Note: the PDK is modified. The flow below ran on IHP SG13G2 with a modified .lib file, in which the cells' delays, pin capacitances and power were randomly rescaled. The results are therefore not those of the original IHP SG13G2. The other PDK files (.lef, .gds, wire RC) are unchanged.

$ cat src/rtl/sample_loop_ctrl_if.sv
// BRAM-side bus of the sample record/playback sequencer.
// master = sequencer (drives address/write strobe/write data), slave = sample BRAM.
interface sample_loop_ctrl_if #(
    parameter int ADDR_W = 18,
    parameter int DATA_W = 10
);
    logic [ADDR_W-1:0] ram_addr;
    logic              ram_we;
    logic [DATA_W-1:0] ram_wdata;
    logic [DATA_W-1:0] ram_rdata;

    modport master (output ram_addr, output ram_we, output ram_wdata, input ram_rdata);
    modport slave  (input ram_addr, input ram_we, input ram_wdata, output ram_rdata);
endinterface

$ cat src/rtl/sample_loop_ctrl.sv
// Record/playback sequencer in front of the sample BRAM.
// Records one sample per sample_tick, then plays the take back through the
// BRAM's 1-cycle synchronous read port, optionally looping at the end of take.
module sample_loop_ctrl #(
    parameter int ADDR_W = 18,
    parameter int DATA_W = 10
) (
    input  logic              Clk,
    input  logic              Reset_n,
    input  logic              sample_tick,
    input  logic              rec_req,
    input  logic              play_req,
    input  logic              stop,
    input  logic              loop_en,
    input  logic [DATA_W-1:0] sample_in,
    sample_loop_ctrl_if.master ram,
    output logic [DATA_W-1:0] sample_out,
    output logic              sample_out_valid,
    output logic [ADDR_W:0]   rec_len,
    output logic              busy,
    output logic              full,
    output logic              overrun
);

    localparam logic [2:0] S_IDLE      = 3'd0;
    localparam logic [2:0] S_RECORD    = 3'd1;
    localparam logic [2:0] S_PLAY_WAIT = 3'd2;
    localparam logic [2:0] S_PLAY_ADDR = 3'd3;
    localparam logic [2:0] S_PLAY_DATA = 3'd4;

    localparam logic [ADDR_W-1:0] PTR_ONE   = ADDR_W'(1);
    localparam logic [ADDR_W-1:0] LAST_ADDR = '1;
    localparam logic [ADDR_W:0]   LEN_ONE   = (ADDR_W+1)'(1);

    logic [2:0]        state;
    logic [ADDR_W-1:0] wr_ptr;
    logic [ADDR_W-1:0] rd_ptr;
    logic              rd_last;

    // Last sample of the take is the one at rec_len-1 (rec_len is never 0 while playing).
    assign rd_last = ({1'b0, rd_ptr} == (rec_len - LEN_ONE));
    assign busy    = (state != S_IDLE);

    // Sequencer: priority stop > rec_req > play_req > sample_tick in every state.
    always_ff @(posedge Clk or negedge Reset_n) begin
        if (!Reset_n) begin
            state            <= S_IDLE;
            wr_ptr           <= '0;
            rd_ptr           <= '0;
            rec_len          <= '0;
            ram.ram_addr     <= '0;
            ram.ram_we       <= 1'b0;
            ram.ram_wdata    <= '0;
            sample_out       <= '0;
            sample_out_valid <= 1'b0;
            full             <= 1'b0;
            overrun          <= 1'b0;
        end else begin
            // Strobes are single-cycle unless re-asserted below.
            ram.ram_we       <= 1'b0;
            sample_out_valid <= 1'b0;
            full             <= 1'b0;
            case (state)
                S_IDLE: begin
                    if (!stop) begin
                        if (rec_req) begin
                            state   <= S_RECORD;
                            wr_ptr  <= '0;
                            rec_len <= '0;
                        end else if (play_req && (rec_len != '0)) begin
                            state   <= S_PLAY_WAIT;
                            rd_ptr  <= '0;
                            overrun <= 1'b0;
                        end
                    end
                end
                S_RECORD: begin
                    if (stop) begin
                        // A tick coinciding with stop is deliberately not written.
                        state <= S_IDLE;
                    end else if (sample_tick) begin
                        ram.ram_addr  <= wr_ptr;
                        ram.ram_wdata <= sample_in;
                        ram.ram_we    <= 1'b1;
                        wr_ptr        <= wr_ptr + PTR_ONE;
                        rec_len       <= {1'b0, wr_ptr} + LEN_ONE;
                        // Memory full: end the take here rather than wrapping over it.
                        if (wr_ptr == LAST_ADDR) begin
                            full  <= 1'b1;
                            state <= S_IDLE;
                        end
                    end
                end
                S_PLAY_WAIT: begin
                    if (stop) begin
                        state <= S_IDLE;
                    end else if (sample_tick) begin
                        ram.ram_addr <= rd_ptr;
                        state        <= S_PLAY_ADDR;
                    end
                end
                S_PLAY_ADDR: begin
                    // BRAM registers read data on this edge.
                    if (stop) begin
                        state <= S_IDLE;
                    end else begin
                        if (sample_tick) overrun <= 1'b1;
                        state <= S_PLAY_DATA;
                    end
                end
                S_PLAY_DATA: begin
                    if (stop) begin
                        // In-flight read is dropped without a valid pulse.
                        state <= S_IDLE;
                    end else begin
                        if (sample_tick) overrun <= 1'b1;
                        sample_out       <= ram.ram_rdata;
                        sample_out_valid <= 1'b1;
                        if (rd_last) begin
                            rd_ptr <= '0;
                            state  <= loop_en ? S_PLAY_WAIT : S_IDLE;
                        end else begin
                            rd_ptr <= rd_ptr + PTR_ONE;
                            state  <= S_PLAY_WAIT;
                        end
                    end
                end
                default: state <= S_IDLE;
            endcase
        end
    end

endmodule

$ cat src/flat_wrapper.sv
// flat-port wrapper written by rule: the top's interface ports become plain ports
module sample_loop_ctrl_flat 
#(
    parameter int ADDR_W = 18,
    parameter int DATA_W = 10
)
  (Clk, Reset_n, sample_tick, rec_req, play_req, stop, loop_en, sample_in, sample_out, sample_out_valid, rec_len, busy, full, overrun, ram_ram_addr, ram_ram_we, ram_ram_wdata, ram_ram_rdata);
  sample_loop_ctrl_if #(.ADDR_W(ADDR_W), .DATA_W(DATA_W)) ram_i ();
  input  logic Clk;
  input  logic Reset_n;
  input  logic sample_tick;
  input  logic rec_req;
  input  logic play_req;
  input  logic stop;
  input  logic loop_en;
  input  logic [DATA_W-1:0] sample_in;
  output logic [DATA_W-1:0] sample_out;
  output logic sample_out_valid;
  output logic [ADDR_W:0] rec_len;
  output logic busy;
  output logic full;
  output logic overrun;
  output wire logic [$bits(ram_i.ram_addr)-1:0] ram_ram_addr;
  output wire logic [$bits(ram_i.ram_we)-1:0] ram_ram_we;
  output wire logic [$bits(ram_i.ram_wdata)-1:0] ram_ram_wdata;
  input wire logic [$bits(ram_i.ram_rdata)-1:0] ram_ram_rdata;
  assign ram_ram_addr = ram_i.ram_addr;
  assign ram_ram_we = ram_i.ram_we;
  assign ram_ram_wdata = ram_i.ram_wdata;
  assign ram_i.ram_rdata = ram_ram_rdata;
  sample_loop_ctrl #(.ADDR_W(ADDR_W), .DATA_W(DATA_W)) u_core (.Clk(Clk), .Reset_n(Reset_n), .sample_tick(sample_tick), .rec_req(rec_req), .play_req(play_req), .stop(stop), .loop_en(loop_en), .sample_in(sample_in), .ram(ram_i), .sample_out(sample_out), .sample_out_valid(sample_out_valid), .rec_len(rec_len), .busy(busy), .full(full), .overrun(overrun));
endmodule
$ cat config.mk
export PLATFORM = ihp-sg13g2
export DESIGN_NAME = sample_loop_ctrl_flat
export DESIGN_NICKNAME = d
export VERILOG_FILES = /design/src/rtl/sample_loop_ctrl_if.sv /design/src/rtl/sample_loop_ctrl.sv /design/src/flat_wrapper.sv
export SDC_FILE = /design/constraint.sdc
export NUM_CORES = 1
export LEC_CHECK = 0
export BUFFER_PORTS_ARGS = -buffer_cell sg13g2_buf_2
export CORE_AREA = 25 25 150 153
export CTS_CLUSTER_DIAMETER = 30
export DETAILED_ROUTE_END_ITERATION = 12
export DIE_AREA = 0 0 175 178
export GPL_TIMING_DRIVEN = 0
export HOLD_SLACK_MARGIN = 0.12
export LIB_FILES = /design/modified/sg13g2_stdcell_typ_1p20V_25C.lib
export PLACE_DENSITY = 0.8
export SYNTH_ARGS = -nofsm -noshare
export SYNTH_HDL_FRONTEND = slang
export SYNTH_SLANG_ARGS = --single-unit
$ cat constraint.sdc
create_clock -name Clk -period 6.5 [get_ports Clk]
set_input_delay 0 -clock Clk [delete_from_list [all_inputs] [get_ports Clk]]
set_output_delay 0 -clock Clk [all_outputs]
set_load 0.05 [all_outputs]
$ cat ihp-sg13g2_excerpts/config.mk
# From ihp-sg13g2/config.mk (excerpt)
# The design's config.mk overrides what is set with ?=.
export DONT_USE_CELLS += \
sg13g2_lgcp_1 \
sg13g2_sighold \
sg13g2_slgcp_1 \
sg13g2_dfrbp_2
export IO_PLACER_V ?= Metal2
export IO_PLACER_H ?= Metal3
export CORE_MARGIN ?= 17.5
export PLACE_DENSITY ?= 0.65
export MIN_ROUTING_LAYER    ?= Metal2
export MAX_ROUTING_LAYER    ?= Metal5
$ cat ihp-sg13g2_excerpts/tech.lef
# From ihp-sg13g2/lef/sg13g2_tech.lef (excerpt)
LAYER Metal1
  TYPE ROUTING ;
  DIRECTION HORIZONTAL ;
  PITCH 0.42 ;
  WIDTH 0.16 ;
END Metal1
LAYER Metal2
  TYPE ROUTING ;
  DIRECTION VERTICAL ;
  PITCH 0.48 ;
  WIDTH 0.20 ;
END Metal2
LAYER Metal3
  TYPE ROUTING ;
  DIRECTION HORIZONTAL ;
  PITCH 0.42 ;
  WIDTH 0.20 ;
END Metal3
LAYER Metal4
  TYPE ROUTING ;
  DIRECTION VERTICAL ;
  PITCH 0.48 ;
  WIDTH 0.20 ;
END Metal4
LAYER Metal5
  TYPE ROUTING ;
  DIRECTION HORIZONTAL ;
  PITCH 0.42 ;
  WIDTH 0.20 ;
END Metal5
# From ihp-sg13g2/lef/sg13g2_stdcell.lef (excerpt)
SITE CoreSite
  CLASS CORE ;
  SIZE 0.48 BY 3.78 ;
END CoreSite
$ cat ihp-sg13g2_excerpts/setRC.tcl
# From ihp-sg13g2/setRC.tcl (excerpt)
# Resistance in kohm and capacitance in pF, per um of wire. Final timing uses extracted values instead.
set_layer_rc -layer Metal2 -resistance 2.53519E-03 -capacitance 1.69121E-04
set_layer_rc -layer Metal3 -resistance 1.54329E-03 -capacitance 1.82832E-04
set_layer_rc -layer Metal4 -resistance 6.31424E-04 -capacitance 1.66454E-04
set_layer_rc -layer Metal5 -resistance 6.84051E-04 -capacitance 8.57431E-05
set_wire_rc -signal -resistance 2.07259E-03 -capacitance 1.73072E-04
set_wire_rc -clock -resistance 2.48603E-03 -capacitance 1.44812E-04
$ cat ihp-sg13g2_excerpts/modified/cells.lib
/* modified .lib: these are not the original PDK's values */
/* Excerpt of the modified library that the flow read. It holds, for a selection of cell families,
   the type with the most instances after synthesis of the first run. It also covers part of the
   worst setup path after layout of the first run. Delay tables are given for some arcs of that
   path, cut to the rows and columns near its slews and loads. Further tables are examples, with
   their first few index points only. Everything else is left out. */
/* /design/modified/sg13g2_stdcell_typ_1p20V_25C.lib (modified) */
library (sg13g2_stdcell_typ_1p20V_25C) {
  delay_model : table_lookup;
  capacitive_load_unit (1,pf);
  leakage_power_unit : "1pW";
  time_unit : "1ns";
  voltage_unit : "1V";
  nom_voltage : 1.2;
  power_lut_template (POWER_7x7ds1) {
    variable_1 : input_transition_time;
    variable_2 : total_output_net_capacitance;
  }
  lu_table_template (TIMING_DELAY_7x7ds1) {
    variable_1 : input_net_transition;
    variable_2 : total_output_net_capacitance;
  }
  power_lut_template (passive_POWER_7x1ds1) {
    variable_1 : input_transition_time;
  }
  cell (sg13g2_a21oi_1) {
    area : 9.072;
    cell_leakage_power : 219.796;
    pin (Y) {
      direction : "output";
      function : "!((A1*A2)+B1)";
      timing () {
        related_pin : "A1";
        timing_sense : negative_unate;
        timing_type : combinational;
        cell_rise (TIMING_DELAY_7x7ds1) {
          index_1 ("0.0186, 0.0966, 0.174");
          index_2 ("0.001, 0.0234");
          values ( \
            "0.0722417, 0.275203", \
            "0.111878, 0.325189", \
            "0.133574, 0.367216" \
          );
        }
      }
    }
    pin (A1) {
      direction : "input";
      capacitance : 0.00382768;
    }
    pin (A2) {
      direction : "input";
      capacitance : 0.00387285;
    }
    pin (B1) {
      direction : "input";
      capacitance : 0.00365543;
    }
  }
  cell (sg13g2_and2_1) {
    area : 9.072;
    cell_leakage_power : 173.389;
    pin (X) {
      direction : "output";
      function : "(A*B)";
    }
    pin (A) {
      direction : "input";
      capacitance : 0.00335618;
    }
    pin (B) {
      direction : "input";
      capacitance : 0.00334768;
    }
  }
  cell (sg13g2_and2_2) {
    area : 10.8864;
    pin (X) {
      direction : "output";
      function : "(A*B)";
      timing () {
        related_pin : "B";
        timing_sense : positive_unate;
        timing_type : combinational;
        cell_rise (TIMING_DELAY_7x7ds1) {
          index_1 ("0.0966, 0.174");
          index_2 ("0.001, 0.0468");
          values ( \
            "0.152382, 0.252131", \
            "0.183652, 0.285629" \
          );
        }
      }
    }
    pin (A) {
      direction : "input";
      capacitance : 0.003351;
    }
    pin (B) {
      direction : "input";
      capacitance : 0.00337025;
    }
  }
  cell (sg13g2_buf_1) {
    area : 7.2576;
    cell_leakage_power : 145.618;
    pin (X) {
      direction : "output";
      function : "A";
      timing () {
        related_pin : "A";
        timing_sense : positive_unate;
        timing_type : combinational;
        cell_fall (TIMING_DELAY_7x7ds1) {
          index_1 ("0.0186, 0.0966, 0.174");
          index_2 ("0.039, 0.0648, 0.108");
          values ( \
            "0.137063, 0.192161, 0.2843", \
            "0.170002, 0.225144, 0.317294", \
            "0.190581, 0.24587, 0.337983" \
          );
        }
      }
    }
    pin (A) {
      direction : "input";
      capacitance : 0.00316875;
    }
  }
  cell (sg13g2_dfrbpq_1) {
    area : 48.9888;
    cell_leakage_power : 908.718;
    pin (Q) {
      direction : "output";
      function : "IQ";
      timing () {
        related_pin : "CLK";
        timing_sense : non_unate;
        timing_type : rising_edge;
        cell_fall (TIMING_DELAY_7x7ds1) {
          index_1 ("0.0186, 0.0966");
          index_2 ("0.0234, 0.039");
          values ( \
            "0.299039, 0.348535", \
            "0.353, 0.402692" \
          );
        }
      }
    }
    pin (CLK) {
      direction : "input";
      capacitance : 0.00290816;
      internal_power () {
        rise_power (passive_POWER_7x1ds1) {
          index_1 ("0.0186, 0.0966");
          values ( \
            "0.0144713, 0.0139653" \
          );
        }
      }
    }
    pin (D) {
      direction : "input";
      capacitance : 0.0014906;
    }
    pin (RESET_B) {
      direction : "input";
      capacitance : 0.00534099;
    }
    ff (IQ,IQN) {
      clear : "RESET_B'";
      clocked_on : "CLK";
      next_state : "D";
    }
  }
  cell (sg13g2_inv_1) {
    area : 5.4432;
    cell_leakage_power : 74.9738;
    pin (Y) {
      direction : "output";
      function : "!(A)";
      timing () {
        related_pin : "A";
        timing_sense : negative_unate;
        timing_type : combinational;
        cell_rise (TIMING_DELAY_7x7ds1) {
          index_1 ("0.0186, 0.0966, 0.174");
          index_2 ("0.001, 0.0234, 0.039");
          values ( \
            "0.0351656, 0.145174, 0.219114", \
            "0.0681151, 0.217818, 0.294705", \
            "0.0845754, 0.275361, 0.361215" \
          );
        }
      }
    }
    pin (A) {
      direction : "input";
      capacitance : 0.00326889;
    }
  }
  cell (sg13g2_mux2_1) {
    area : 18.144;
    cell_leakage_power : 357.192;
    pin (X) {
      direction : "output";
      function : "(!S*A0)+(S*A1)";
      timing () {
        related_pin : "A0";
        timing_sense : positive_unate;
        timing_type : combinational;
        cell_rise (TIMING_DELAY_7x7ds1) {
          index_1 ("0.0186, 0.0966, 0.174");
          index_2 ("0.001, 0.0234, 0.039");
          values ( \
            "0.099536, 0.188509, 0.244435", \
            "0.144279, 0.233672, 0.289719", \
            "0.174726, 0.265244, 0.321472" \
          );
        }
      }
      internal_power () {
        related_pin : "S";
        rise_power (POWER_7x7ds1) {
          index_1 ("0.0186, 0.0966, 0.174");
          index_2 ("0.001, 0.0234, 0.039");
          values ( \
            "0.00707988, 0.00737675, 0.0073982", \
            "0.00700864, 0.00729045, 0.007336", \
            "0.0069843, 0.00721089, 0.00725894" \
          );
        }
      }
    }
    pin (A0) {
      direction : "input";
      capacitance : 0.00294738;
    }
    pin (A1) {
      direction : "input";
      capacitance : 0.00305769;
    }
    pin (S) {
      direction : "input";
      capacitance : 0.00535333;
    }
  }
  cell (sg13g2_nand2_1) {
    area : 7.2576;
    cell_leakage_power : 102.369;
    pin (Y) {
      direction : "output";
      function : "!(A*B)";
    }
    pin (A) {
      direction : "input";
      capacitance : 0.00277049;
    }
    pin (B) {
      direction : "input";
      capacitance : 0.002859;
    }
  }
  cell (sg13g2_nand4_1) {
    area : 10.8864;
    pin (Y) {
      direction : "output";
      function : "!(A*B*C*D)";
      timing () {
        related_pin : "A";
        timing_sense : negative_unate;
        timing_type : combinational;
        cell_fall (TIMING_DELAY_7x7ds1) {
          index_1 ("0.3294, 0.6408");
          index_2 ("0.001, 0.0234, 0.039");
          values ( \
            "0.170326, 0.482556, 0.655315", \
            "0.221695, 0.609627, 0.808327" \
          );
        }
      }
    }
    pin (A) {
      direction : "input";
      capacitance : 0.00275619;
    }
    pin (B) {
      direction : "input";
      capacitance : 0.00288993;
    }
    pin (C) {
      direction : "input";
      capacitance : 0.00290791;
    }
    pin (D) {
      direction : "input";
      capacitance : 0.00287937;
    }
  }
  cell (sg13g2_nor2_1) {
    area : 7.2576;
    cell_leakage_power : 154.238;
    pin (Y) {
      direction : "output";
      function : "!(A+B)";
    }
    pin (A) {
      direction : "input";
      capacitance : 0.00334475;
    }
    pin (B) {
      direction : "input";
      capacitance : 0.00321097;
    }
  }
  cell (sg13g2_nor2_2) {
    area : 10.8864;
    pin (Y) {
      direction : "output";
      function : "!(A+B)";
      timing () {
        related_pin : "A";
        timing_sense : negative_unate;
        timing_type : combinational;
        cell_fall (TIMING_DELAY_7x7ds1) {
          index_1 ("0.174, 0.3294");
          index_2 ("0.001, 0.0234");
          values ( \
            "0.0858009, 0.162912", \
            "0.111717, 0.218332" \
          );
        }
      }
    }
    pin (A) {
      direction : "input";
      capacitance : 0.00638365;
    }
    pin (B) {
      direction : "input";
      capacitance : 0.00616475;
    }
  }
  cell (sg13g2_o21ai_1) {
    area : 9.072;
    cell_leakage_power : 119.042;
    pin (Y) {
      direction : "output";
      function : "!((A1+A2)*B1)";
      timing () {
        related_pin : "A2";
        timing_sense : negative_unate;
        timing_type : combinational;
        cell_rise (TIMING_DELAY_7x7ds1) {
          index_1 ("0.0966, 0.174");
          index_2 ("0.001, 0.0234");
          values ( \
            "0.101082, 0.289791", \
            "0.124823, 0.329814" \
          );
        }
      }
      internal_power () {
        related_pin : "B1";
        rise_power (POWER_7x7ds1) {
          index_1 ("0.0186, 0.0966");
          index_2 ("0.001, 0.0234, 0.039");
          values ( \
            "0.00153626, 0.00200214, 0.00199522", \
            "0.00139714, 0.00178803, 0.00182338" \
          );
        }
      }
    }
    pin (A1) {
      direction : "input";
      capacitance : 0.00323669;
    }
    pin (A2) {
      direction : "input";
      capacitance : 0.00320698;
    }
    pin (B1) {
      direction : "input";
      capacitance : 0.00308124;
    }
  }
  cell (sg13g2_or2_1) {
    area : 9.072;
    cell_leakage_power : 120.64;
    pin (X) {
      direction : "output";
      function : "(A+B)";
    }
    pin (A) {
      direction : "input";
      capacitance : 0.00278969;
    }
    pin (B) {
      direction : "input";
      capacitance : 0.00259575;
    }
  }
  cell (sg13g2_or3_1) {
    area : 12.7008;
    pin (X) {
      direction : "output";
      function : "(A+B+C)";
      timing () {
        related_pin : "A";
        timing_sense : positive_unate;
        timing_type : combinational;
        cell_fall (TIMING_DELAY_7x7ds1) {
          index_1 ("0.174, 0.3294");
          index_2 ("0.001, 0.0234");
          values ( \
            "0.232475, 0.331642", \
            "0.268609, 0.371966" \
          );
        }
      }
    }
    pin (A) {
      direction : "input";
      capacitance : 0.00293148;
    }
    pin (B) {
      direction : "input";
      capacitance : 0.00285622;
    }
    pin (C) {
      direction : "input";
      capacitance : 0.00271548;
    }
  }
  cell (sg13g2_xor2_1) {
    area : 14.5152;
    cell_leakage_power : 303.1;
    pin (X) {
      direction : "output";
      function : "(A^B)";
      timing () {
        related_pin : "A";
        timing_sense : non_unate;
        timing_type : combinational;
        cell_rise (TIMING_DELAY_7x7ds1) {
          index_1 ("0.0186, 0.0966");
          index_2 ("0.001, 0.0234, 0.039");
          values ( \
            "0.0781058, 0.253587, 0.373774", \
            "0.116162, 0.29761, 0.418188" \
          );
        }
      }
    }
    pin (A) {
      direction : "input";
      capacitance : 0.00781357;
    }
    pin (B) {
      direction : "input";
      capacitance : 0.00698443;
    }
  }
}
The following results are with the modified .lib, not the original.
# --- Yosys cells after proc, flatten, opt, wreduce, memory -nomap -nowiden ---
# Index checks and enable logic that the tools add are counted.
# W data, S select, Z words.
classes:
  n_bitwise: 1
  mux: 49
  n_reduce_logical: 16
  n_addsub: 4
  eq_ne: 21
op_table:
  columns: ["operator", "count"]
  rows:
  - ["$mux W18", 13]
  - ["$pmux W18 S2", 3]
  - ["$mux W19", 4]
  - ["$pmux W19 S2", 1]
  - ["$add A18 B1 Y18 const B", 2]
  - ["$mux W3", 11]
  - ["$reduce_and A5 Y1", 4]
  - ["$add A18 B1 Y19 const B", 1]
  - ["$eq A18 B19 Y1", 1]
  - ["$reduce_bool A19 Y1", 1]
  - ["$sub A19 B1 Y19 const B", 1]
  - ["$eq A18 B18 Y1 const B", 1]
  - ["$ne A2 B2 Y1 const B", 9]
  - ["$pmux W3 S5", 1]
  - ["$mux W1", 14]
  - ["$reduce_bool A2 Y1", 4]
  - ["$eq A3 B2 Y1 const B", 2]
  - ["$ne A3 B2 Y1 const B", 2]
  - ["$ne A3 B3 Y1 const B", 2]
  - ["$reduce_and A6 Y1", 1]
  - ["$ne A2 B1 Y1 const B", 2]
  - ["$eq A3 B1 Y1 const B", 1]
  - ["$eq A3 B3 Y1 const B", 1]
  - ["$logic_not A3 Y1", 1]
  - ["other kinds (8)", 8]
word_totals:
  inputBits: 27
  word_cells: 102
  reg_bits: 100
  output_inout_bits: 62

# --- Logic depth before layout (Yosys ltp) ---
# Gate-level depths: netlist of the first run.
depth:
  ltp_word: 6
  mapped_depth: 12

# --- Worst setup path after synthesis of the first run ---
# No wires, ideal clock.
synth_path:
  path_kind: "register -> register"
  startpoint: "reg u_core.wr_ptr[3] (netlist name)"
  endpoint: "reg u_core.rd_ptr[15]"
  period_less_slack_ns: 2.577
  path_buffers: 4
  arrival_time_ns: 2.399
  path_stages_with_launch: 13
  path_slack_ns: 3.923
  path_cell_list: "dfrbpq_1 buf_16 or4_2 buf_4 nor4_1 mux2_1 a21oi_1 nand4_1 o21ai_1 buf_4 and2_2 buf_8 nor2_2"
synth_lines:
  columns: ["element", "line", "rtl"]
  rows:
  - ["to (signal assigned)", "sample_loop_ctrl.sv:123", "rd_ptr <= rd_ptr + PTR_ONE;"]
  - ["to (decl)", "sample_loop_ctrl.sv:37", "logic [ADDR_W-1:0] rd_ptr;"]

# --- Use of the excerpt's cells after synthesis of the first run ---
synth_cell_usage:
  columns: ["cell", "count", "total_area_um2"]
  rows:
  - ["dfrbpq_1", 82, 4017.1]
  - ["o21ai_1", 59, 535.2]
  - ["nand2_1", 46, 333.8]
  - ["a21oi_1", 43, 390.1]
  - ["nor2_1", 34, 246.8]
  - ["mux2_1", 27, 489.9]
  - ["and2_1", 25, 226.8]
  - ["buf_1", 17, 123.4]
  - ["xor2_1", 12, 174.2]
  - ["inv_1", 11, 59.9]
  - ["nand4_1", 10, 108.9]
  - ["nor2_2", 10, 108.9]
  - ["or2_1", 7, 63.5]
  - ["or3_1", 4, 50.8]
  - ["and2_2", 1, 10.9]
  - ["other types (22)", 121, 1494.9]
  - ["all cells", 509, 8435.0]

# --- Slew, load and delay along the final worst setup path of the first run ---
# With extracted wires. A load is pins plus wire; the timer also models wire resistance, so a delay can differ from the table's value at that load.
layout_path_start:
  path_kind: "register -> register"
  launch_clock_arrival_ns: 0.3754
layout_path_arcs:
  columns: ["cell", "arc", "edges", "wire_delay_in_ns", "in_slew_ns", "fanout", "output_load_pF", "cell_delay_ns", "t_out_ns"]
  rows:
  - ["dfrbpq_1", "CLK to Q", "rise to fall", 0.0000, 0.0353, 4, 0.0321, 0.3379, 0.7133]
  - ["buf_8", "A to X", "fall to fall", 0.0005, 0.1485, 3, 0.0130, 0.1163, 0.8301]
  - ["buf_1", "A to X", "fall to fall", 0.0001, 0.0247, 8, 0.0419, 0.1455, 0.9757]
  - ["nor3_1", "B to Y", "fall to rise", 0.0006, 0.1290, 3, 0.0180, 0.3536, 1.3299]
  - ["nand4_1", "A to Y", "rise to fall", 0.0002, 0.3547, 3, 0.0154, 0.3785, 1.7087]
  - ["or3_1", "A to X", "fall to fall", 0.0001, 0.3272, 1, 0.0049, 0.2859, 1.9948]
  - ["a21oi_1", "A1 to Y", "fall to rise", 0.0000, 0.0556, 1, 0.0052, 0.1297, 2.1245]
  - ["nand4_1", "B to Y", "rise to fall", 0.0000, 0.1108, 2, 0.0069, 0.1993, 2.3238]
  - ["o21ai_1", "A2 to Y", "fall to rise", 0.0000, 0.1625, 1, 0.0124, 0.2238, 2.5476]
  - ["buf_4", "A to X", "rise to rise", 0.0002, 0.1908, 3, 0.0149, 0.1524, 2.7003]
  - ["buf_1", "A to X", "rise to rise", 0.0001, 0.0381, 8, 0.0388, 0.1598, 2.8602]
  - ["and2_2", "B to X", "rise to rise", 0.0003, 0.1567, 3, 0.0264, 0.2326, 3.0932]
  - ["buf_8", "A to X", "rise to rise", 0.0006, 0.0904, 3, 0.0228, 0.0953, 3.1891]
  - ["buf_1", "A to X", "rise to rise", 0.0001, 0.0265, 8, 0.0670, 0.2301, 3.4194]
  - ["nor2_2", "A to Y", "rise to fall", 0.0014, 0.2654, 1, 0.0026, 0.1078, 3.5286]
layout_capture:
  arrival_time_ns: 3.5286
  required_time_ns: 6.6816
  path_slack_ns: 3.1530

The following results are with the modified .lib, not the original.
==> results of run 1 <==
## layout by cell type (no fill, tap or decap), types with 11 or more instances in the layout
master,count
buf_1,78
xor2_1,12
nor3_1,17
a21oi_1,43
dlygate4sd3_1,26
nand2_1,46
nor2_1,34
buf_8,20
and2_1,25
o21ai_1,59
xnor2_1,11
mux2_1,27
dfrbpq_1,82
inv_1,11
nand3_1,12
buf_2,96
## logic make-up after synthesis
logic type / after synthesis / synth area share
buffers and inverters: 49 / 0.06001
flip-flops: 82 / 0.4762
XOR/XNOR: 23 / 0.03958
AO/OA/AOI/OAI: 119 / 0.1351
AND/OR/NAND/NOR: 209 / 0.2310
multiplexers: 27 / 0.05808
## layout make-up
type                            count  area [sq um]  share of cell area
Sequential cell                    82          4017              0.3832
Multi-Input combinational cell    378          3912              0.3731
Timing Repair Buffer              160          1555              0.1483
Clock buffer                       31         493.5             0.04708
Buffer                             38         446.3             0.04258
Inverter                           11         59.88            0.005711
## worst max-delay path, cell delays in order, from the launching register on
cell	delay (ns)
dfrbpq_1	0.34
buf_8	0.12
buf_1	0.15
nor3_1	0.35
nand4_1	0.38
or3_1	0.29
a21oi_1	0.13
nand4_1	0.20
o21ai_1	0.22
buf_4	0.15
buf_1	0.16
and2_2	0.23
buf_8	0.10
buf_1	0.23
nor2_2	0.11
## where the power goes
part	internal, mW	switching, mW
Combinational	0.233	0.386
Clock	0.271	0.159
Sequential	1.09	0.0556
Total	1.59	0.600
## Yosys cell counts, types with 2 or more instances
| cell type | n | area [sq um] |
|---|---|---|
| xor2_1 | 12 | 174.2 |
| nor2_2 | 10 | 108.9 |
| nand3_1 | 12 | 108.9 |
| nor3_1 | 17 | 154.2 |
| buf_1 | 17 | 123.4 |
| a221oi_1 | 3 | 43.55 |
| or3_1 | 4 | 50.80 |
| buf_8 | 4 | 94.35 |
| mux2_1 | 27 | 489.9 |
| inv_1 | 11 | 59.88 |
| nand2_2 | 2 | 21.77 |
| nand3b_1 | 2 | 25.40 |
| and2_1 | 25 | 226.8 |
| nor2b_1 | 10 | 90.72 |
| nor2_1 | 34 | 246.8 |
| nor4_2 | 5 | 108.9 |
| buf_2 | 9 | 81.65 |
| o21ai_1 | 59 | 535.2 |
| buf_4 | 7 | 101.6 |
| a22oi_1 | 4 | 43.39 |
| xnor2_1 | 11 | 159.7 |
| or2_1 | 7 | 63.50 |
| nand4_1 | 10 | 108.9 |
| nand2b_1 | 9 | 81.65 |
| and4_1 | 5 | 72.58 |
| or4_1 | 2 | 29.03 |
| a21oi_1 | 43 | 390.1 |
| nand2_1 | 46 | 333.8 |
| dfrbpq_1 | 82 | 4017 |
| nor4_1 | 4 | 43.55 |
| a21o_1 | 10 | 127.0 |
## sequential cells by signal, summed over array words and instances, names as in the netlist
register,cells
u_core.full,1
u_core.overrun,1
u_core.ram.ram_addr,18
u_core.ram.ram_wdata,10
u_core.ram.ram_we,1
u_core.rd_ptr,18
u_core.rec_len,2
u_core.sample_out,10
u_core.sample_out_valid,1
u_core.state,3
u_core.wr_ptr,17
## per-stage QoR
stage	cell area, sq um	cells	power, mW
2_1_floorplan	8435	509	1.535
5_1_grt	10480	700	2.265
6_report	10480	700	2.192
4_1_cts	10480	700	2.187
3_5_place_dp	9566	643	1.735
3_3_place_gp	9224	596	1.698
## routing by layer
layer | vias to the layer above | track usage | wire length (um)
Metal3 | 175 | 0.1246 | 8331
Metal4 | 0 | 0.003195 | 1263
Metal5 | - | 0 | 0
Metal2 | 2093 | 0.2373 | 10700
Metal1 | 2207 | - | -
## worst paths after layout
path	endpoint	cells past startpoint	from	slack, ns
max	u_core.rd_ptr[8]	14	u_core.wr_ptr[1]	3.15
min	u_core.state[1]	4	play_req	0.16
max reg2reg	u_core.rd_ptr[8]	14	u_core.wr_ptr[1]	3.15
min reg2reg	u_core.ram.ram_addr[6]	2	u_core.ram.ram_addr[6]	0.42
max in group asynchronous	u_core.rd_ptr[13]	6	Reset_n	5.51
min in group asynchronous	u_core.wr_ptr[7]	3	Reset_n	0.17
==> flow_summary.ini, run 1 <==
[outcome]
status = finished, violations left
violations = fanout limit

[logic_synthesis]
yosysSeqAreaShare = 0.4762
synth-seq-cells = 82
synth_nets = 536
ys_types = 37
syn_inst = 509
synth_ff_type = dfrbpq_1
avgSynthCellArea_sq_um = 16.57
syn_area_sq_um = 8435
yosys_warnings = 1

[detailed_routing]
routed_wl_mm = 20.30
via_per_inst = 6.393
drt_iter0_markers = 370
vias = 4475
drt_pre_antenna_iters = 4
ant_nets = 0
drc = 0
wl_per_cell_um = 29.00

[die]
die-area_sq_um = 31150
nWellTaps = 0
dieWidth_um = 175
ios = 89
die_h_um = 178
initial_utilization = 0.5439
core_area_sq_um = 15510
fp-row-count = 33

[layout]
nNetsFinal = 715
antenna_cells = 0
drive_gt1_frac = 0.2086
fin_util = 0.6760
fill_cells = 705
synthToLayoutAreaGrowth_pct = 24.28

[power_and_ir_drop]
powerDensity_nw_per_um2 = 209.0
p_leak_nw = 457.3
ir_drop_mv = 4.129

[sta]
rsz0062_at_grt = no
setup_viol = 0
worst_pin_slew_ns = 0.4358
min_period_ns = 3.347
hold_viol_final = 0
fin_crit_sh = 0.5149
final-max-slew-violation-count = 0
drv_fanout = 1
tns_ns = 0
fmax_mhz = 298.8
setup_slack_ns = 3.153
slew_headroom = 0.8262
fin_worst_skew_ns = 0.01461
hold_ws_ns = 0.1638

[clock_tree]
root_buffer = buf_4
htreeDepth = 4
clkTransAtPathRegs_ns = 0.04
cts.sinks = 82
worstSkewPairLatency_ns = 0.38
hold_buffers = 26
cts_setup_buffers = 0
numCtsBuffers = 17
clk_path_buf_depth = 2
cts_resized = 0
cts_tree = built

[global_routing]
grt_pass1_wl_mm = 31.17
grt_overflow = 0
antenna_found_initial = 0
grt_pass1_vias = 4381
grt_max_degree = 17
grt_usage = 0.08769

[worst_setup_path]
arrival_ns = 3.53
start_kind = flip-flop
critPathRequiredTime_ns = 6.68
cp-end-kind = flip-flop
worstSetupPathType = flip-flop to flip-flop
critPathMaxFanout = 8

[worst_hold_path]
min_path_type = primary input to flip-flop

[place]
dpl.hpwl_mm = 14.99
place_ws_ns = 3.202
place_congestion = 0.5511
port_buffers = 87

[job]
cap_violations = 0
(Power assumes the default switching activity.)
==> inputs of run 2 (changes only) <==
--- a/config.mk
+++ b/config.mk
@@ -6,14 +6,14 @@
 export NUM_CORES = 1
 export LEC_CHECK = 0
 export BUFFER_PORTS_ARGS = -buffer_cell sg13g2_buf_2
-export CORE_AREA = 25 25 150 153
+export CORE_AREA = 25 25 155 158
 export CTS_CLUSTER_DIAMETER = 30
 export DETAILED_ROUTE_END_ITERATION = 12
-export DIE_AREA = 0 0 175 178
+export DIE_AREA = 0 0 180 183
 export GPL_TIMING_DRIVEN = 0
 export HOLD_SLACK_MARGIN = 0.12
 export LIB_FILES = /design/modified/sg13g2_stdcell_typ_1p20V_25C.lib
-export PLACE_DENSITY = 0.8
+export PLACE_DENSITY = 0.78
 export SYNTH_ARGS = -nofsm -noshare
 export SYNTH_HDL_FRONTEND = slang
 export SYNTH_SLANG_ARGS = --single-unit
==> constraint.sdc (replaced) <==
create_clock -name Clk -period 2.8 [get_ports Clk]
set_input_delay 0 -clock Clk [delete_from_list [all_inputs] [get_ports Clk]]
set_output_delay 0 -clock Clk [all_outputs]
set_load 0.05 [all_outputs]
The following results are with the modified .lib, not the original.
==> run 2 against run 1 <==
Clock skew fell by 0.0076 ns. Critical path type unchanged. Die area rose by 5.7%. Sequential power rose by 130%. Critical path depth rose by 1. Wire length rose by 4.8%. Combinational power rose by 140%. Sequential share of layout area fell by 1.1 points. Via count rose by 4.3%. Count of clock-buffer cells in the layout did not move. The run still ends with fanout limit unresolved. Non-clock buffer count rose by 17.
==> flow_summary.ini, run 2 (synthesis gave the netlist of run 1 again) <==
[place]
port_buffers = 87
place_congestion = 0.5242
place_ws_ns = -0.5288
dpl.hpwl_mm = 15.35
dp.cells = 642

[detailed_routing]
wl_per_cell_um = 29.68
routed_wl_mm = 21.28
drt_iter0_markers = 321
vias = 4668
drt_pre_antenna_iters = 4
drc = 0
via_per_inst = 6.510
ant_nets = 0

[sta]
fin_worst_skew_ns = 0.007047
setup_viol = 0
hold_ws_ns = 0.2121
final-max-slew-violation-count = 0
min_period_ns = 2.676
rsz0062_at_grt = no
setup_slack_ns = 0.1241
fin_crit_sh = 0.9557
slew_headroom = 0.8275
fmax_mhz = 373.7
hold_viol_final = 0
drv_fanout = 1
worst_pin_slew_ns = 0.4325

[die]
initial_utilization = 0.5083
core_area_sq_um = 16590
die_h_um = 183
ios = 89
nWellTaps = 0
die-area_sq_um = 32940
dieWidth_um = 180
fp-row-count = 34

[worst_setup_path]
critPathMaxFanout = 8
r2r_cells = 15
cp-end-kind = flip-flop
crit_start = u_core.wr_ptr[3]
worstPathBufferInverterCount = 7
arrival_ns = 2.88
rrSetupSlack_ns = 0.12
slowest_delay_ns = 0.34
path_delay_family = simple AND/OR/NAND/NOR gates
start_kind = flip-flop
path_cells = buf_16 -> or4_2 -> buf_8 -> nor3_2 -> mux2_1 -> o21ai_1 -> nand4_1 -> buf_1 -> o21ai_1 -> buf_4 -> buf_8 -> and2_2 -> buf_8 -> buf_16 -> nor2_2
crit_top_cell = buf_8
cp.depth = 15
crit_slowest_cell = or4_2
reg2reg_to = u_core.rd_ptr[10]
crit_end = u_core.rd_ptr[10]
worstSetupPathType = flip-flop to flip-flop
r2r-start = u_core.wr_ptr[3]
critPathRequiredTime_ns = 3.00

[layout]
synthToLayoutAreaGrowth_pct = 28.26
nNetsFinal = 732
final_common_cell = buf_2
fin_util = 0.6520
fill_cells = 793
final_cell_mix = 102 x buf_2, 81 x buf_1, 75 x dfrbpq_1, 59 x o21ai_1, 45 x nand2_1
instances_no_fill = 717
drive_gt1_frac = 0.2413
antenna_cells = 0
reg.largest.list = u_core.ram.ram_addr x18, u_core.rd_ptr x18, u_core.wr_ptr x17

[global_routing]
grtUsagemetal4 = 0.002304
grt_overflow = 0
grt_pass1_wl_mm = 32.39
use_metal3 = 0.1248
grt_max_degree = 17
grt_usage = 0.08607
grt_pass1_vias = 4537
antenna_found_initial = 0
grtUsagemetal2 = 0.2291
top_usage_layer = Metal2

[power_and_ir_drop]
p_leak_nw = 512.0
powerDensity_nw_per_um2 = 476.8
ir_drop_mv = 6.275
power.total_mw = 5.158

[clock_tree]
cts_tree = built
worstSkewPairLatency_ns = 0.38
clkTransAtPathRegs_ns = 0.04
root_buffer = buf_4
clk_path_buf_depth = 2
numCtsBuffers = 17
htreeDepth = 4
cts.sinks = 82

[job]
cap_violations = 0

[outcome]
status = finished, violations left
violations = fanout limit

[worst_hold_path]
min_path_type = primary input to flip-flop
==> run 2: changes by cell type in the layout (fill, tap and decap cells not counted), sizes merged <==
cell and delta:
buf +15, dlygate4sd3 +2
==> run 2: layout make-up <==
class                      instances  area (sq um)  area share
timing repair buffer             178          1842      0.1702
inverter                          11         59.88    0.005534
sequential                        82          4030      0.3725
clock buffer                      31         493.5     0.04561
buffer                            37         431.8     0.03991
multi-input combinational        378          3963      0.3663
==> run 2: metrics by stage <==
step	TNS (ns)	area [sq um]
floorplan	0	8435
global placement	0	9224
detailed placement	-5.337	9558
CTS	0	10720
global route	0	10820
finish	0	10820
==> run 2: worst reg2reg max path: cells and delay by family (launching register included) <==
family / cells / stage delay (ns)
flops: 1 / 0.30
simple gates: 5 / 0.93
compound gates: 2 / 0.29
buf+inv: 7 / 0.70
mux: 1 / 0.27
==> run 2: routing by layer <==
metal | wire (um) | part of all wire | vias up
Metal1 | - | - | 2239
Metal2 | 11070 | 0.52 | 2222
Metal3 | 8871 | 0.42 | 205
Metal4 | 1273 | 0.060 | 2
Metal5 | 62 | 0.0029 | -
==> run 2: worst min-delay path by stage <==
| stage | from | endpoint | cells after the start |
|---|---|---|---|
| after CTS | sample_in[3] | u_core.ram.ram_wdata[3] | 3 |
| after detailed placement | sample_in[5] | u_core.ram.ram_wdata[5] | 2 |
| after floorplan | Reset_n | u_core.full | 0 |
| after global placement | sample_in[5] | u_core.ram.ram_wdata[5] | 2 |
| after global routing | ram_ram_rdata[1] | u_core.sample_out[1] | 3 |
| final | sample_in[5] | u_core.ram.ram_wdata[5] | 3 |
==> run 2: timing repair <==
action	in CTS	in global routing
hold buffers	28	0
setup buffers	19	6
gates resized for setup	20	18
pin swaps	12	15
hold endpoints to repair	26	0
endpoints found under the setup margin	17	17
==> run 2: power by group <==
| part | total [mW] | internal [mW] | switching (mW) |
|---|---|---|---|
| sequential | 2.65 | 2.53 | 0.122 |
| clock | 1.01 | 0.630 | 0.376 |
| combinational | 1.50 | 0.583 | 0.921 |
==> inputs of run 3 (changes only) <==
--- a/config.mk
+++ b/config.mk
@@ -13,7 +13,7 @@
 export GPL_TIMING_DRIVEN = 0
 export HOLD_SLACK_MARGIN = 0.12
 export LIB_FILES = /design/modified/sg13g2_stdcell_typ_1p20V_25C.lib
-export PLACE_DENSITY = 0.78
+export PLACE_DENSITY = 0.83
 export SYNTH_ARGS = -nofsm -noshare
 export SYNTH_HDL_FRONTEND = slang
 export SYNTH_SLANG_ARGS = --single-unit
The following results are with the modified .lib, not the original.
==> run 3 against run 2 <==
The flow still finishes with violations (fanout limit). Critical endpoint is now u_core.rec_len[17]. Largest cell class unchanged. Global-route usage grew 0.34 points. Clock power is essentially flat. Cell count grew 2.0%. Critical path depth grew 2.
==> flow_summary.ini, run 3 (synthesis gave the netlist of run 1 again) <==
[global_routing]
grt_usage = 0.08946
grt_pass1_wl_mm = 33.54
grt_pass1_vias = 4547
antenna_found_initial = 0
grt_max_degree = 17
grt_overflow = 0

[worst_setup_path]
arrival_ns = 2.93
critPathRequiredTime_ns = 2.95
crit_slowest_cell = dfrbpq_2
r2r_cells = 17
critPathMaxFanout = 8
crit_top_cell = buf_1
rrSetupSlack_ns = 0.02
worstSetupPathType = flip-flop to flip-flop
worstPathBufferInverterCount = 10
path_delay_family = simple AND/OR/NAND/NOR gates
slowest_delay_ns = 0.33
path_cells = buf_8 -> buf_1 -> nand4_1 -> buf_2 -> or2_1 -> buf_4 -> nor4_2 -> nand2_2 -> buf_1 -> buf_1 -> buf_1 -> buf_1 -> buf_1 -> buf_1 -> nor2_1 -> nor2_1 -> a21oi_1
cp-end-kind = flip-flop
r2r-start = u_core.wr_ptr[1]
start_kind = flip-flop
reg2reg_to = u_core.rec_len[17]

[sta]
min_period_ns = 2.780
drv_fanout = 1
hold_viol_final = 0
setup_viol = 0
fin_worst_skew_ns = 0.01206
slew_headroom = 0.8141
fin_crit_sh = 0.9930
worst_pin_slew_ns = 0.4660
fmax_mhz = 359.7
final-max-slew-violation-count = 0

[die]
core_area_sq_um = 16590
dieWidth_um = 180
nWellTaps = 0
die-area_sq_um = 32940
fp-row-count = 34
die_h_um = 183
ios = 89
initial_utilization = 0.5083

[outcome]
status = finished, violations left
violations = fanout limit

[detailed_routing]
routed_wl_mm = 24.25
wl_per_cell_um = 33.17
ant_nets = 0
via_per_inst = 6.930
drc = 0
drt_pre_antenna_iters = 5
drt_iter0_markers = 476
vias = 5066

[layout]
nNetsFinal = 746
reg.largest.list = u_core.ram.ram_addr x18, u_core.rd_ptr x18, u_core.wr_ptr x17
antenna_cells = 0
final_cell_mix = 104 x buf_2, 99 x buf_1, 78 x dfrbpq_1, 59 x o21ai_1, 45 x nand2_1
fin_util = 0.6513
finalInstanceArea_sq_um = 10810
drive_gt1_frac = 0.2271
synthToLayoutAreaGrowth_pct = 28.14
final_common_cell = buf_2

[place]
port_buffers = 87
dpl.hpwl_mm = 15.78
place_congestion = 0.5435
placed_cell_area_sq_um = 9558

[power_and_ir_drop]
ir_drop_mv = 5.968
p_leak_nw = 521.7
powerDensity_nw_per_um2 = 485.5
power.total_mw = 5.247

[job]
cap_violations = 0

[worst_hold_path]
min_from = sample_in[3]
whs_path_depth = 3
holdPathEnd = u_core.ram.ram_wdata[3]
min_path_type = primary input to flip-flop

[clock_tree]
clkTransAtPathRegs_ns = 0.04
numCtsBuffers = 17
htreeDepth = 4
cts_tree = built
root_buffer = buf_4
worstSkewPairLatency_ns = 0.38
cts.sinks = 82
clk_path_buf_depth = 2
## run 3: cell count changes in the layout (fill, tap and decap cells not counted)
cell / before / now
buf_16: 2 / 1
buf_4: 8 / 7
dfrbpq_1: 75 / 78
dfrbpq_2: 7 / 4
buf_8: 25 / 21
buf_1: 81 / 99
buf_2: 102 / 104
## run 3: tightest hold or removal path, delay by kind of cell
kind     cells  cell delay (ns)
buf+inv      2             0.40
mux          1             0.10
## run 3: how the worst max path moves through the flow
stage | to | startpoint | cells past startpoint | slack (ns)
after floorplan | u_core.rd_ptr[15] | u_core.wr_ptr[3] | 12 | 0.22
after global placement | u_core.rd_ptr[7] | u_core.wr_ptr[1] | 11 | 0.06
after detailed placement | u_core.rd_ptr[7] | u_core.wr_ptr[2] | 14 | -0.50
after CTS | u_core.rd_ptr[7] | u_core.wr_ptr[2] | 15 | 0.01
after global routing | u_core.rec_len[18] | u_core.wr_ptr[1] | 17 | -0.13
final | u_core.rec_len[17] | u_core.wr_ptr[1] | 17 | 0.02
## run 3: cell type report
class                           count  area (sq um)
Fill cell                         713          5786
Sequential cell                    82          4024
Multi-Input combinational cell    378          3963
Timing Repair Buffer              192          1836
Clock buffer                       31         493.5
Buffer                             37         431.8
Inverter                           11         59.88
## run 3: power breakdown
group / internal [mW] / switching [mW] / total [mW]
sequential: 2.53 / 0.141 / 2.67
combinational: 0.573 / 0.994 / 1.57
clock: 0.629 / 0.384 / 1.01
total: 3.73 / 1.52 / 5.25
## run 3: per-layer routing
layer / up-vias / track usage / wire length [um]
Metal5: - / 0 / 117
Metal4: 15 / 0.01342 / 3156
Metal3: 408 / 0.1247 / 9504
Metal2: 2381 / 0.2349 / 11470
Metal1: 2262 / - / -
## run 3: through the flow
| step | setup slack (ns) | hold WS (ns) | cells | setup TNS [ns] |
|---|---|---|---|---|
| finish | 0.01957 | 0.2187 | 731 | 0 |
| global route | -0.1285 | 0.2083 | 731 | -0.6588 |
| CTS | 0.01330 | 0.2037 | 706 | 0 |
| detailed placement | -0.5048 | 0.2383 | 642 | -4.981 |
| global placement | 0.06079 | 0.2390 | 596 | 0 |
| floorplan | 0.2230 | 0.1387 | 509 | 0 |
## run 3: timing repair
action	in CTS	in global routing
hold buffers	28	0
endpoints found under the setup margin	17	27
setup buffers	5	26
gates resized for setup	13	8
hold endpoints to repair	25	0
pin swaps	12	10
